File: config.mk
export PLATFORM = asap7
export DESIGN_NAME = mc_datapath_regs
export DESIGN_NICKNAME = d
export VERILOG_FILES = /design/src/rtl/mc_datapath_regs.sv
export SDC_FILE = /design/constraint.sdc
export NUM_CORES = 1
export LEC_CHECK = 0
export BUFFER_PORTS_ARGS = -buffer_cell BUFx2_ASAP7_75t_R
export CORE_MARGIN = 0.75
export CORE_UTILIZATION = 35
export CORNER = BC
export CTS_BUF_LIST = BUFx16f_ASAP7_75t_R
export DETAILED_ROUTE_END_ITERATION = 10
export PLACE_DENSITY_LB_ADDON = 0.15
export SLEW_MARGIN = 10
export SYNTH_ARGS = -nofsm -noshare
export SYNTH_HDL_FRONTEND = slang
export SYNTH_SLANG_ARGS = --single-unit
File: constraint.sdc
# times in ps, capacitances in fF
create_clock -name clk -period 244 [get_ports clk]
set_clock_uncertainty 20 [all_clocks]
set_input_delay 48.8 -clock clk [delete_from_list [all_inputs] [get_ports clk]]
set_output_delay 48.8 -clock clk [all_outputs]
set_load 1 [all_outputs]
File: src/rtl/mc_datapath_regs.sv
`default_nettype none
// ============================================================================
// Module   : mc_datapath_regs
// Brief    : Multicycle CPU architectural registers, PC next-value and operand/
//            address steering driven by the main controller's control word.
// Revision : 1.0 - initial release
// ============================================================================
module mc_datapath_regs #(
    parameter logic [31:0] RESET_PC = 32'h0000_0000,
    parameter int unsigned CNT_W    = 32
) (
    input  logic             clk,
    input  logic             rst,
    input  logic             PCWrite,
    input  logic             PCWriteCond,
    input  logic             IorD,
    input  logic             MemRead,
    input  logic             MemWrite,
    input  logic             IRWrite,
    input  logic             MemtoReg,
    input  logic             RegWrite,
    input  logic             RegDst,
    input  logic             ALUSrcA,
    input  logic [1:0]       PCSource,
    input  logic [1:0]       ALUSrcB,
    input  logic [31:0]      alu_result,
    input  logic             alu_zero,
    input  logic [31:0]      rf_rd1,
    input  logic [31:0]      rf_rd2,
    input  logic [31:0]      mem_rdata,
    output logic [5:0]       opcode,
    output logic [31:0]      pc,
    output logic [31:0]      ir,
    output logic [31:0]      mdr,
    output logic [31:0]      a,
    output logic [31:0]      b,
    output logic [31:0]      aluout,
    output logic [31:0]      alu_a,
    output logic [31:0]      alu_b,
    output logic [31:0]      mem_addr,
    output logic [31:0]      mem_wdata,
    output logic             mem_rd,
    output logic             mem_wr,
    output logic [4:0]       rf_ra1,
    output logic [4:0]       rf_ra2,
    output logic [4:0]       rf_wa,
    output logic [31:0]      rf_wd,
    output logic             rf_we,
    output logic [CNT_W-1:0] fetch_count,
    output logic             mem_conflict
);

    localparam logic [31:0] C_FOUR = 32'd4;

    logic [31:0]      pc_q, pc_d;
    logic [31:0]      ir_q, mdr_q, a_q, b_q, aluout_q;
    logic [CNT_W-1:0] fcnt_q;
    logic             conflict_q;
    logic             pc_en;
    logic [31:0]      imm_sext;

    assign pc_en    = PCWrite | (PCWriteCond & alu_zero);
    assign imm_sext = {{16{ir_q[15]}}, ir_q[15:0]};

    // PCSource=11 is a hold even when the PC is enabled.
    always_comb begin
        pc_d = pc_q;
        if (pc_en) begin
            case (PCSource)
                2'b00:   pc_d = alu_result;
                2'b01:   pc_d = aluout_q;
                2'b10:   pc_d = {pc_q[31:28], ir_q[25:0], 2'b00};
                default: pc_d = pc_q;
            endcase
        end
    end

    always_ff @(posedge clk) begin
        if (rst) begin
            pc_q       <= RESET_PC;
            ir_q       <= '0;
            mdr_q      <= '0;
            a_q        <= '0;
            b_q        <= '0;
            aluout_q   <= '0;
            fcnt_q     <= '0;
            conflict_q <= 1'b0;
        end else begin
            pc_q     <= pc_d;
            a_q      <= rf_rd1;
            b_q      <= rf_rd2;
            aluout_q <= alu_result;
            if (IRWrite) begin
                ir_q   <= mem_rdata;
                fcnt_q <= fcnt_q + CNT_W'(1);
            end
            if (MemRead) begin
                mdr_q <= mem_rdata;
            end
            if (MemRead & MemWrite) begin
                conflict_q <= 1'b1;
            end
        end
    end

    always_comb begin
        alu_b = b_q;
        case (ALUSrcB)
            2'b00:   alu_b = b_q;
            2'b01:   alu_b = C_FOUR;
            2'b10:   alu_b = imm_sext;
            default: alu_b = {imm_sext[29:0], 2'b00};
        endcase
    end

    assign alu_a        = ALUSrcA ? a_q : pc_q;
    assign mem_addr     = IorD ? aluout_q : pc_q;
    assign mem_wdata    = b_q;
    assign mem_rd       = MemRead;
    assign mem_wr       = MemWrite & ~MemRead;
    assign rf_ra1       = ir_q[25:21];
    assign rf_ra2       = ir_q[20:16];
    assign rf_wa        = RegDst ? ir_q[15:11] : ir_q[20:16];
    assign rf_wd        = MemtoReg ? mdr_q : aluout_q;
    assign rf_we        = RegWrite;

    assign opcode       = ir_q[31:26];
    assign pc           = pc_q;
    assign ir           = ir_q;
    assign mdr          = mdr_q;
    assign a            = a_q;
    assign b            = b_q;
    assign aluout       = aluout_q;
    assign fetch_count  = fcnt_q;
    assign mem_conflict = conflict_q;

endmodule
`default_nettype wire

==> impl.org, run 1 <==
** Status
- The flow ran to the end, but the final reports show violations.
- The checks that failed: negative setup slack.

** Timing
- Headroom to the max-slew limit came out at between 60% and 70%.
- Final period utilization :: 100%
- Max Fclk :: ~4000 MHz
- Min cycle time layout :: between 200 and 250 ps
- Number of pins exceeding their max-slew limit in the final report :: 0
- The number of hold violations in the final report came to 0.
- At the pin with the least slew margin, the transition time is ~120 ps.
- Setup total negative slack on the finished layout was measured at -2.62 ps.
- RSZ-0062 raised after global routing :: yes
- Number of setup violations in the final report :: 3
- Across all setup checks in the final design, the least slack found is -1.20 ps.

** Critical path
- Worst Path Required :: about 180 ps
- Of all nets on the critical path, the largest fanout is 2.
- End of the worst register-to-register path :: fetch_count[31]
- Cell Chain, Critical Path :: BUFx6f -> NOR2x2 -> AO21x1 -> AO22x1 -> BUFx3
- FF-to-FF Start :: fetch_count[7]
- Data on the critical path arrives at its endpoint at between 150 and 200 ps.
- Length in cells of the worst reg-to-reg path :: 5
- Slowest Stage Delay on Critical Path :: ~48 ps
- Worst setup EP type :: output port
- Worst setup path category :: flop to output port
- Internal reg-to-reg setup slack :: around 22 ps
- The slowest stage of the critical path belongs to the cell DFFHQNx2.
- The cell family contributing the most delay on the critical path is flip-flops.
- Worst path buffer plus inverter count :: 2
- Crit path launch type :: flop

** Detailed routing
- Total routed wirelength :: a little over 5 mm
- DRC violation count after routing :: 0
- Vias/cell :: 6.47
- Violation count after the first detailed-routing iteration :: about 240
- ANT nets after route :: 0
- After detailed routing, the average wire length per cell comes to 2.24 µm.
- The first detailed-routing pass took 4 iterations.
- Detailed routing inserted a total of approximately 15000 vias.

** Global route
- Number of global-route vias before repair :: about 14000
- First-pass GRT wire length :: 7.54 mm
- Gr usage total :: ~11%
- Overflow left after global routing :: 0
- Largest net degree at the start of global routing :: 49

** Synthesis
- The synthesized netlist occupies a cell area of approximately 170 µm².
- Dividing the synthesized area by the synthesized cell count gives about 0.12 µm².
- Post-Syn Instances :: between 1000 and 1500
- The netlist uses 28 different library cells.
- Of all cell types, the one taking the most synthesized area is DFFHQNx1.
- Summing the areas of all and, or, nand and nor instances in the mapped netlist gives 26.2% of the synthesized area.
- Largest family of logic cells by synthesized area :: simple AND/OR/NAND/NOR gates
- Area share of the leading cell type in the synthesized netlist :: between 30% and 40%
- Synthesis inferred roughly 230 register bits.
- The synthesized netlist devotes under 10% of its cell area to XOR and XNOR gates.
- For this run, the number of Yosys warnings is 1.
- Summing the areas of all compound-gate instances in the mapped netlist gives 19.9% of the synthesized area.
- Cell types with the largest area share after synthesis :: DFFHQNx1 (39%), NAND2x1 (14%), BUFx2 (6.3%)
- Synthesized Nets :: between 1500 and 2000
- Share of synthesized area occupied by flip-flops and latches :: between 30% and 40%
- Arithmetic-cell share of the synthesized area counting full adders, half adders and majority gates :: 0%

** Cells and area
- Antenna diodes :: 0
- Relative to the synthesized area, the layout overhead comes to 38.4%.
- Cells with a size suffix above 1 make up a little under three fifths of the layout.
- Design area :: 231 µm²
- Total number of nets in the final design :: 2298

** Clock tree
- Clock latency on the worst-skew pair :: between 50 and 60 ps
- Clock-pin slew was measured on the worst setup and hold paths at between 15 and 20 ps.
- Clock tree from TritonCTS :: done
- The longest clock path from root to sink contains 3 buffers.
- CTS placed an instance of BUFx16f at the clock tree root.
- Total CTS buffers :: 14
- In this run the number of H-tree levels came out at 1.
- Clock sinks :: ~230

** Min path
- Worst Hold Path Cells :: 3
- The startpoint identified for the worst hold timing path is alu_result[6].
- Worst Hold End :: aluout[6]
- The min-delay analysis places its worst path in the category input port to flop.

** Power
- Lkg Pwr :: about 150 nW
- Maximum resistive drop on vdd :: approximately 8.9 mV
- In this run the power density over the cells is roughly 15000 mW/mm².
- Total power for the finished layout comes to around 3.4 mW.

** Placed design
- Total of buffers placed on input and output ports :: 551
- Final GP Congestion :: between 0.5 and 0.6
- Detailed placement finished with a half-perimeter wire length of 4.06 mm.
- Post-place instance area :: a little over 200 µm²

** Die
- The die is roughly 23 µm tall.
- Floorplan die area :: ~550 µm²
- Number of ports placed on the die boundary :: about 550
- Core ar. :: between 400 and 500 µm²
- The die is roughly 23 µm wide.
- Effective utilization at floorplan :: approximately 35%
- Number of placement rows :: 80

** Flow run
- Reported max-cap violation count :: 0
-- worst min-delay path, delay by kind of cell --
family / cells / cell delay [ps]
and+or+nand+nor: 1 / 14
buffers and inverters: 2 / 25
-- synthesized netlist by cell type --
library cell and n:
OR4x1 20, BUFx6f 2, AO21x2 1, INVx2 1
AOI21x1 28, OAI21x1 20, AO21x1 76, XNOR2x2 19
AO221x1 6, OR3x1 41, NOR2x1 6, OA211x2 80
OR5x1 11, NOR3x1 1, BUFx2 145, INVx1 230
OR2x2 9, NAND2x1 266, AND3x1 15, AO22x1 2
BUFx3 1, OR3x4 1, AND2x2 120, AOI22x1 1
XNOR2x1 2, DFFHQNx1 225, AND4x1 1, OA21x2 101
-- layout by cell type, fill, tap and decap left out, drive strengths merged --
cell | netlist | layout
OR2 | 9 | 9
DFFHQN | 225 | 225
AOI22 | 1 | 1
AO221 | 6 | 6
AND3 | 15 | 15
OR3 | 42 | 42
NAND2 | 266 | 266
AO22 | 2 | 2
OA211 | 80 | 80
INV | 231 | 238
NOR3 | 1 | 1
OA21 | 101 | 101
BUF | 148 | 869
AND2 | 120 | 120
OR5 | 11 | 11
XNOR2 | 21 | 21
OAI21 | 20 | 20
OR4 | 20 | 20
NOR2 | 6 | 6
AOI21 | 28 | 28
AND4 | 1 | 1
AO21 | 77 | 77
-- what timing repair did --
item,CTS,global route
gates cloned,1,0
pin swaps,0,2
hold buffers,225,0
gates resized for setup,21,17
endpoints found under the hold margin,162,0
endpoints found under the setup margin,30,27
setup buffers,13,11
-- cell families after synthesis --
kind of cell / Yosys count
DFF: 225
xor gates and xnor gates: 21
and+or+nand+nor: 491
AOI/OAI and AO/OA: 315
buffers and inverters: 379
-- worst max-delay path by stage --
stage | cells past startpoint | from | end | slack, ps
after floorplan | 6 | fetch_count[5] | fetch_count[31] | 11
after global placement | 7 | IRWrite | fetch_count[9] | 14
after detailed placement | 7 | IRWrite | fetch_count[9] | 13
after CTS | 5 | ir[15] | alu_b[19] | -3
after global routing | 5 | ir[15] | alu_b[16] | -5
final | 5 | ir[15] | alu_b[16] | -1
-- report_power, final --
| part | switching, mW | leakage, nW | internal [mW] | total, mW |
|---|---|---|---|---|
| combinational | 0.375 | 107 | 0.465 | 0.841 |
| clock | 0.512 | 5.12 | 0.571 | 1.08 |
| sequential | 0.0656 | 36.4 | 1.46 | 1.52 |
| total | 0.953 | 148 | 2.49 | 3.45 |
-- metal layers --
metal	wire, µm	vias up	global-route usage [%]
M1	-	5901	-
M2	2090	7751	25.8
M3	2260	1053	20.6
M4	576	300	4.31
M5	267	4	2.93
M6	0	2	0.0116
M7	0	-	0
-- area by class of cell --
type	instances	area, µm²
clock inverter	7	0.408
multi-input combinational	827	80.5
fill	2500	240
inverter	231	10.4
clock buffer	15	4.81
timing repair buffer	854	64.8
sequential	225	65.7
tap	160	4.67
-- sequential cells by signal, summed over array words and instances (netlist names) --
| register | cells |
|---|---|
| b | 32 |
| pc | 32 |
| mdr | 32 |
| aluout | 32 |
| mem_conflict | 1 |
| fetch_count | 32 |
| a | 32 |
| ir | 32 |
-- through the flow --
| stage | worst slack [ps] | instances | utilization [%] | hold slack [ps] |
|---|---|---|---|---|
| floorplan | 11.2 | 1431 | - | 23.7 |
| global placement | 13.6 | 2047 | 43.9 | 25.0 |
| detailed placement | 12.9 | 2047 | 43.9 | 24.9 |
| CTS | -3.17 | 2308 | 48.8 | 0.0803 |
| global route | -5.03 | 2319 | 49.1 | 0.0310 |
| finish | -1.20 | 2319 | 49.1 | 1.54 |
(Power assumes the default switching activity.)
==> run 2, diff against run 1 <==
- BUFFER_PORTS_ARGS: -buffer_cell BUFx2_ASAP7_75t_R -> unset
- DONT_BUFFER_PORTS: unset -> 1
==> run 2 against run 1 <==
The run now ends clean. Clock-buffer cell count is 3 higher. Clock power is 13% higher. Fmax rose by 3.8%. Utilization shrank 6.8 points. Setup slack improved by 8.9 ps. Register-to-register slack lost 7 ps. Worst hold slack improved by 0.32 ps. First-iteration DRC count fell by 12%. Combinational power decreased by 27%. Largest cell class unchanged. Largest power group unchanged.
==> impl.org, run 2 (synthesis results as in run 1) <==
** Detailed routing
- M4 Routed Length :: 613 µm (+6.4%)
- Wirelength per Cell :: 2.69 µm (+20%)
- Total routed wirelength :: 5.08 mm (-2.2%)
- The number of detailed-route iterations in the first pass was 4 (unchanged).
- The number of vias per cell was 7.00 (+8.2%).
- Routed M3 length :: 2.20 mm (-2.6%)
- The post-route DRC violation count came to 0 (unchanged).
- The count of nets left with antenna violations after detail routing is 0 (unchanged).
- The wire length the detailed router placed on M2 came to 2.02 mm (-3.3%).
- Violation count after the first detailed-routing iteration :: 208 (-12%)
- Via count :: 13200 (-12%)

** Global route
- The first-pass GRT wire length was 7.07 mm (-6.2%).
- Overflow left after global routing :: 0 (unchanged)
- The overall routing resource usage was 10.4% (-0.49 points).
- Number of global-route vias before repair :: 12000 (-14%)
- Largest net degree at the start of global routing :: 65 (+33%)

** Cells and area
- Post-synthesis to final-layout area growth :: 19.4%
- Most frequent cells in the layout :: BUFx2 (393), NAND2x1 (265), DFFHQNx1 (222), INVx1 (220), AND2x2 (120)
- Share of layout cells above drive strength 1 :: 45.8% (-11 points)
- Total number of nets in the final design :: 1868 (-19%)
- The final core utilization was 42.3% (-6.8 points).
- Final-layout fill cell count :: 2385 (-4.6%)
- The number of antenna cells inserted came to 0 (unchanged).
- The library cell used most frequently in the layout, excluding fill and tap cells, is BUFx2.

** Status
- The flow ran to the end, and the final reports show no timing, DRC or antenna violations.

** Die
- Floorplan die area :: 545 µm² (unchanged)
- Number of ports placed on the die boundary :: 554 (unchanged)
- Core ar. :: 471 µm² (unchanged)
- The die height came to 23.3 µm (unchanged).
- Die width :: 23.3 µm (unchanged)
- The effective utilization at floorplan was 35.4% (unchanged).
- The number of core rows came to 80 (unchanged).

** Clock tree
- Clock sinks :: 225 (unchanged)
- The clock-pin slew of the registers on the worst-case setup and hold paths is 13 ps (-3 ps).
- The worst-skew pair later-pin latency is 56 ps (-2 ps).
- Clock tree from TritonCTS :: done
- The H-tree depth was 1 (unchanged).
- The number of buffers between clock root and the deepest sink came to 3 (unchanged).
- The number of buffers inserted during clock tree synthesis came to 15 (+1).
- In this run the clock root is driven by a BUFx16f.

** Flow run
- The number of max-cap violations came to 0 (unchanged).

** Power
- Lkg Pwr :: 126 nW (-15%)
- The total power density per cell area was 16900 mW/mm² (+13%).
- The largest vdd supply drop was 10.4 mV (+17%).

** Timing
- The number of hold violations in the final report came to 0 (unchanged).
- The headroom to the max-slew limit is 53.0% (-10 points).
- Max Fclk :: 4230 MHz (+3.8%)
- The transition time of the tightest slew-check pin came to 150 ps (+32.4 ps).
- The final-report max-slew violation count was 0 (unchanged).
- Min cycle time layout :: 236 ps (-8.91 ps)
- Number of setup violations in the final report :: 0 (-3)
- Setup repair after global routing left no endpoint under its margin.
- The final worst slack was 7.71 ps (+8.91 ps).
- Final period utilization :: 96.8% (-3.6 points)
- The accumulated negative setup slack came to 0 ps (+2.62 ps).

** Critical path
- STA classifies the critical path endpoint as an output port.
- STA classifies the critical path startpoint as a flop.
- The peak fanout along the critical path came to 3 (+1).
- WP data arrival :: 167 ps (-9 ps)
- Worst setup path category :: flop to output port
- Worst Path Required :: 175 ps (about the same)

** Placed design
- The count of buffers from port buffering was 0 (-100%).
- The setup slack at placement was 14.0 ps (+1.10 ps).
- Final GP Congestion :: 0.594 (+0.61%)
- HPWL Detailed :: 3.71 mm (-8.7%)

** Min path
- HP Class :: input port to flop
[run 2: area by class of cell]
type	instances	area (µm²)	area share, %
Clock buffer	18	5.77	2.90
Clock inverter	6	0.612	0.307
Inverter	231	10.3	5.16
Multi-Input combinational cell	827	80.4	40.3
Sequential cell	225	65.7	32.9
Tap cell	160	4.67	2.34
Timing Repair Buffer	423	31.9	16.0
[run 2: power breakdown]
part / switching [mW] / internal [mW]
registers: 0.0658 / 1.46
clock network: 0.539 / 0.683
logic: 0.292 / 0.323
total: 0.897 / 2.46
[run 2: what timing repair did]
action	CTS	global route
endpoints found under the hold margin	199	95
resized for setup	7	11
cloned	0	1
hold buffers	300	93
setup buffers	2	0
endpoints found under the setup margin	17	20
[run 2: path summary, 6_finish.rpt]
check                               startpoint               to  slack (ps)  depth (start not counted)
worst min register to register          pc[30]           pc[30]          26                          2
worst min-delay path             alu_result[6]        aluout[6]           2                          3
worst max-delay path                     ir[3]         alu_b[3]           8                          3
worst max register to register  fetch_count[7]  fetch_count[31]          16                          5
[run 2: routing by layer]
layer  GRT usage, %  vias up  part of all wire [%]
M1                -     5044                     -
M6           0.0116        0                     0
M3             19.5      898                    43
M4             5.09      323                    12
M2             24.3     6970                    40
M5             2.44        2                   4.8
M7                0        -                     0
[run 2: critical path: stages, from the launching register on]
cell and delay, ps:
DFFHQNx1 45, INVx1 22, OA211x2 27, AO21x1 18
[run 2: metrics by stage]
step	instance area, µm²	total power, mW	hold WS, ps	instances
2_1_floorplan	167	2.02	23.7	1431
3_5_place_dp	164	2.02	25.0	1470
4_1_cts	192	3.35	-20.5	1796
6_report	199	3.36	1.87	1890
5_1_grt	199	3.45	0.672	1890
3_3_place_gp	164	2.01	25.0	1470
==> run 3, diff against run 2 <==
--- a/config.mk
+++ b/config.mk
@@ -12,5 +12,5 @@
 export DETAILED_ROUTE_END_ITERATION = 10
 export DONT_BUFFER_PORTS = 1
-export PLACE_DENSITY_LB_ADDON = 0.15
+export PLACE_DENSITY = 0.6
 export SLEW_MARGIN = 10
 export SYNTH_ARGS = -nofsm -noshare
--- a/constraint.sdc
+++ b/constraint.sdc
@@ -4,3 +4,3 @@
 set_input_delay 48.8 -clock clk [delete_from_list [all_inputs] [get_ports clk]]
 set_output_delay 48.8 -clock clk [all_outputs]
-set_load 1 [all_outputs]
+set_load 0.5 [all_outputs]
==> run 3 against run 2 <==
Sequential share of layout area rose by 0.13 points. Register-to-register slack lost 5 ps. Critical endpoint is now alu_b[24]. Critical path depth rose by 1.
==> impl.org, run 3 (synthesis results as in run 1) <==
** Timing
- Number of setup violations in the final report :: 0 (unchanged)
- Number of pins exceeding their max-slew limit in the final report :: 0 (unchanged)
- The fmax came to 4230 MHz (about the same).
- The number of hold violations in the final report was 0 (unchanged).
- Headroom to the max-slew limit :: 40.6% (-12 points)
- Worst hold slack :: 2.82 ps (+0.952 ps)
- The transition time of the tightest slew-check pin is 190 ps (+39.8 ps).
- The post-route fraction of the period consumed by the critical path came to 96.9% (about the same).
- Min cycle time layout :: 236 ps (+0.148 ps)
- Aggregate negative setup slack :: 0 ps (unchanged)

** Critical path
- Crit path launch type :: flop
- The arrival time at the worst endpoint was 168 ps (about the same).
- Cell Chain, Critical Path :: INVx2 -> NAND2x1 -> BUFx6f -> OAI21x1
- Worst Path Max Fanout :: 15 (+12)
- Slowest Stage Delay on Critical Path :: 45 ps (about the same)
- The critical path ends at alu_b[24].
- End of the worst register-to-register path :: fetch_count[8]
- Worst setup path category :: flop to output port
- Worst-path cell with the longest stage delay :: DFFHQNx2
- Length in cells of the worst reg-to-reg path :: 6 (+1)
- FF-to-FF Start :: fetch_count[4]
- Internal reg-to-reg setup slack :: 11 ps (-5 ps)
- The required time at the worst-slack endpoint is 175 ps (about the same).
- Setup crit start :: ir[15]
- STA classifies the critical path endpoint as an output port.

** Power
- Portion of total power attributed to sequential cells :: 46.8% (+1.5 points)
- Internal power :: 2.39 mW (-2.9%)
- The overall power after layout was 3.25 mW (-3.3%).
- The clock network fraction of design power came to 35.1% (-1.2 points).
- The switching power as a share of total power is 26.4% (-0.29 points).
- Net switching power of the design :: 0.858 mW (-4.4%)
- The total power density per cell area was 16400 mW/mm² (-2.9%).
- The total leakage power was 125 nW (-0.90%).
- Part of the power in combinational logic :: 18.0% (-0.3 points)
- Maximum resistive drop on vdd :: 10.0 mV (-3.7%)

** Detailed routing
- The number of vias per cell came to 7.09 (+1.3%).
- The post-detailed-routing wire length came to 5.00 mm (-1.6%).
- Length of the first detailed-routing pass in iterations :: 4 (unchanged)
- ANT nets after route :: 0 (unchanged)
- Via count :: 13400 (+1.4%)
- DRC violation count after routing :: 0 (unchanged)
- Violation count after the first detailed-routing iteration :: 230 (+11%)
- Wirelength per Cell :: 2.64 µm (-1.8%)

** Global route
- Number of global-route vias before repair :: 12000 (+0.33%)
- Overflow left after global routing :: 0 (unchanged)
- Largest net degree at the start of global routing :: 65 (unchanged)
- The overall routing resource usage was 10.1% (-0.31 points).
- First-pass GRT wire length :: 6.93 mm (-2.0%)

** Placed design
- Number of placed cells counting well taps :: 1471 (+0.068%)
- Final GP Congestion :: 0.595 (+0.12%)
- HPWL Detailed :: 3.65 mm (-1.7%)
- Total of buffers placed on input and output ports :: 0 (unchanged)

** Clock tree
- Max Buffers Root-to-Sink :: 3 (unchanged)
- Clock sinks :: 225 (unchanged)
- Clock tree from TritonCTS :: done
- The H-tree depth was 1 (unchanged).
- Library cell used as clock root buffer :: BUFx16f
- Total CTS buffers :: 14 (-1)
- Clock latency on the worst-skew pair :: 57 ps (about the same)
- The clock-pin slew of the registers on the worst-case setup and hold paths was 14 ps (about the same).

** Cells and area
- Total number of nets in the final design :: 1871 (+0.16%)
- The number of non-filler instances in the completed layout was 1893 (+0.16%).
- The top cell types in the final layout, fill and taps aside, are BUFx2 (398), NAND2x1 (266), INVx1 (225), DFFHQNx1 (223), AND2x2 (120).
- The number of antenna cells inserted was 0 (unchanged).
- The library cell used most frequently in the layout, excluding fill and tap cells, is BUFx2.
- The final core utilization came to 42.1% (-0.18 points).
- Share of layout cells above drive strength 1 :: 45.6% (-0.25 points)
- Post-synthesis to final-layout area growth :: 18.8%

** Die
- Die width :: 23.3 µm (unchanged)
- The area of the die came to 545 µm² (unchanged).
- The area of the core was 471 µm² (unchanged).
- The I/O pin count is 554 (unchanged).
- The die height was 23.3 µm (unchanged).
- Effective utilization at floorplan :: 35.4% (unchanged)
- The number of core rows came to 80 (unchanged).

** Flow run
- The number of max-cap violations came to 0 (unchanged).

** Status
- Outcome :: complete, no violations

** Min path
- HP Class :: input port to flop
[run 3: worst min path at each step]
stage	to	from	slack, ps	cells after the start
4_1_cts	b[0]	rf_rd2[0]	-11	3
3_5_place_dp	pc[30]	pc[30]	25	2
2_1_floorplan	pc[28]	pc[28]	24	2
5_1_grt	aluout[0]	alu_result[0]	0.07	3
6_report	pc[13]	alu_result[13]	3	4
3_3_place_gp	pc[29]	pc[29]	25	2
[run 3: through the flow]
stage | setup WS (ps) | cell area [µm²]
after floorplan | 11.2 | 167
after global placement | 2.83 | 164
after detailed placement | 0.918 | 164
after CTS | 0.588 | 191
after global routing | -0.0769 | 199
final | 7.56 | 199
[run 3: what timing repair did]
| item | in CTS | in global routing |
|---|---|---|
| hold buffers | 300 | 98 |
| gates resized for setup | 6 | 3 |
| endpoints found under the setup margin | 16 | 3 |
| setup buffers | 1 | 0 |
| endpoints found under the hold margin | 199 | 97 |
[run 3: cell type report]
class / instances / area (µm²)
sequential: 225 / 65.6
clock inverter: 7 / 0.539
multi-input combinational: 827 / 80.4
tap: 160 / 4.67
clock buffer: 16 / 5.13
timing repair buffer: 427 / 32.0
fill: 2200 / 273
inverter: 231 / 10.2
[run 3: worst max-delay path: cells and delay by family (launching register included)]
family / cells / cell delay, ps
simple gates: 1 / 14
flops: 1 / 45
buf+inv: 2 / 34
compound gates: 1 / 13
[run 3: routing by layer]
metal  vias to the layer above  wire length, µm  track usage (%)
M7                           -                3                0
M6                           2                0                0
M5                           4              321             3.25
M4                         361              616             4.13
M3                        1052             2210             19.3
M2                        6961             1840             23.1
M1                        5048                -                -
[run 3: power by group through the flow]
stage / logic (mW) / clock network, mW / registers [mW]
floorplan: 0.433 / 0 / 1.55
global placement: 0.418 / 0 / 1.56
detailed placement: 0.419 / 0 / 1.56
CTS: 0.548 / 1.16 / 1.52
global route: 0.616 / 1.19 / 1.52
finish: 0.586 / 1.14 / 1.52
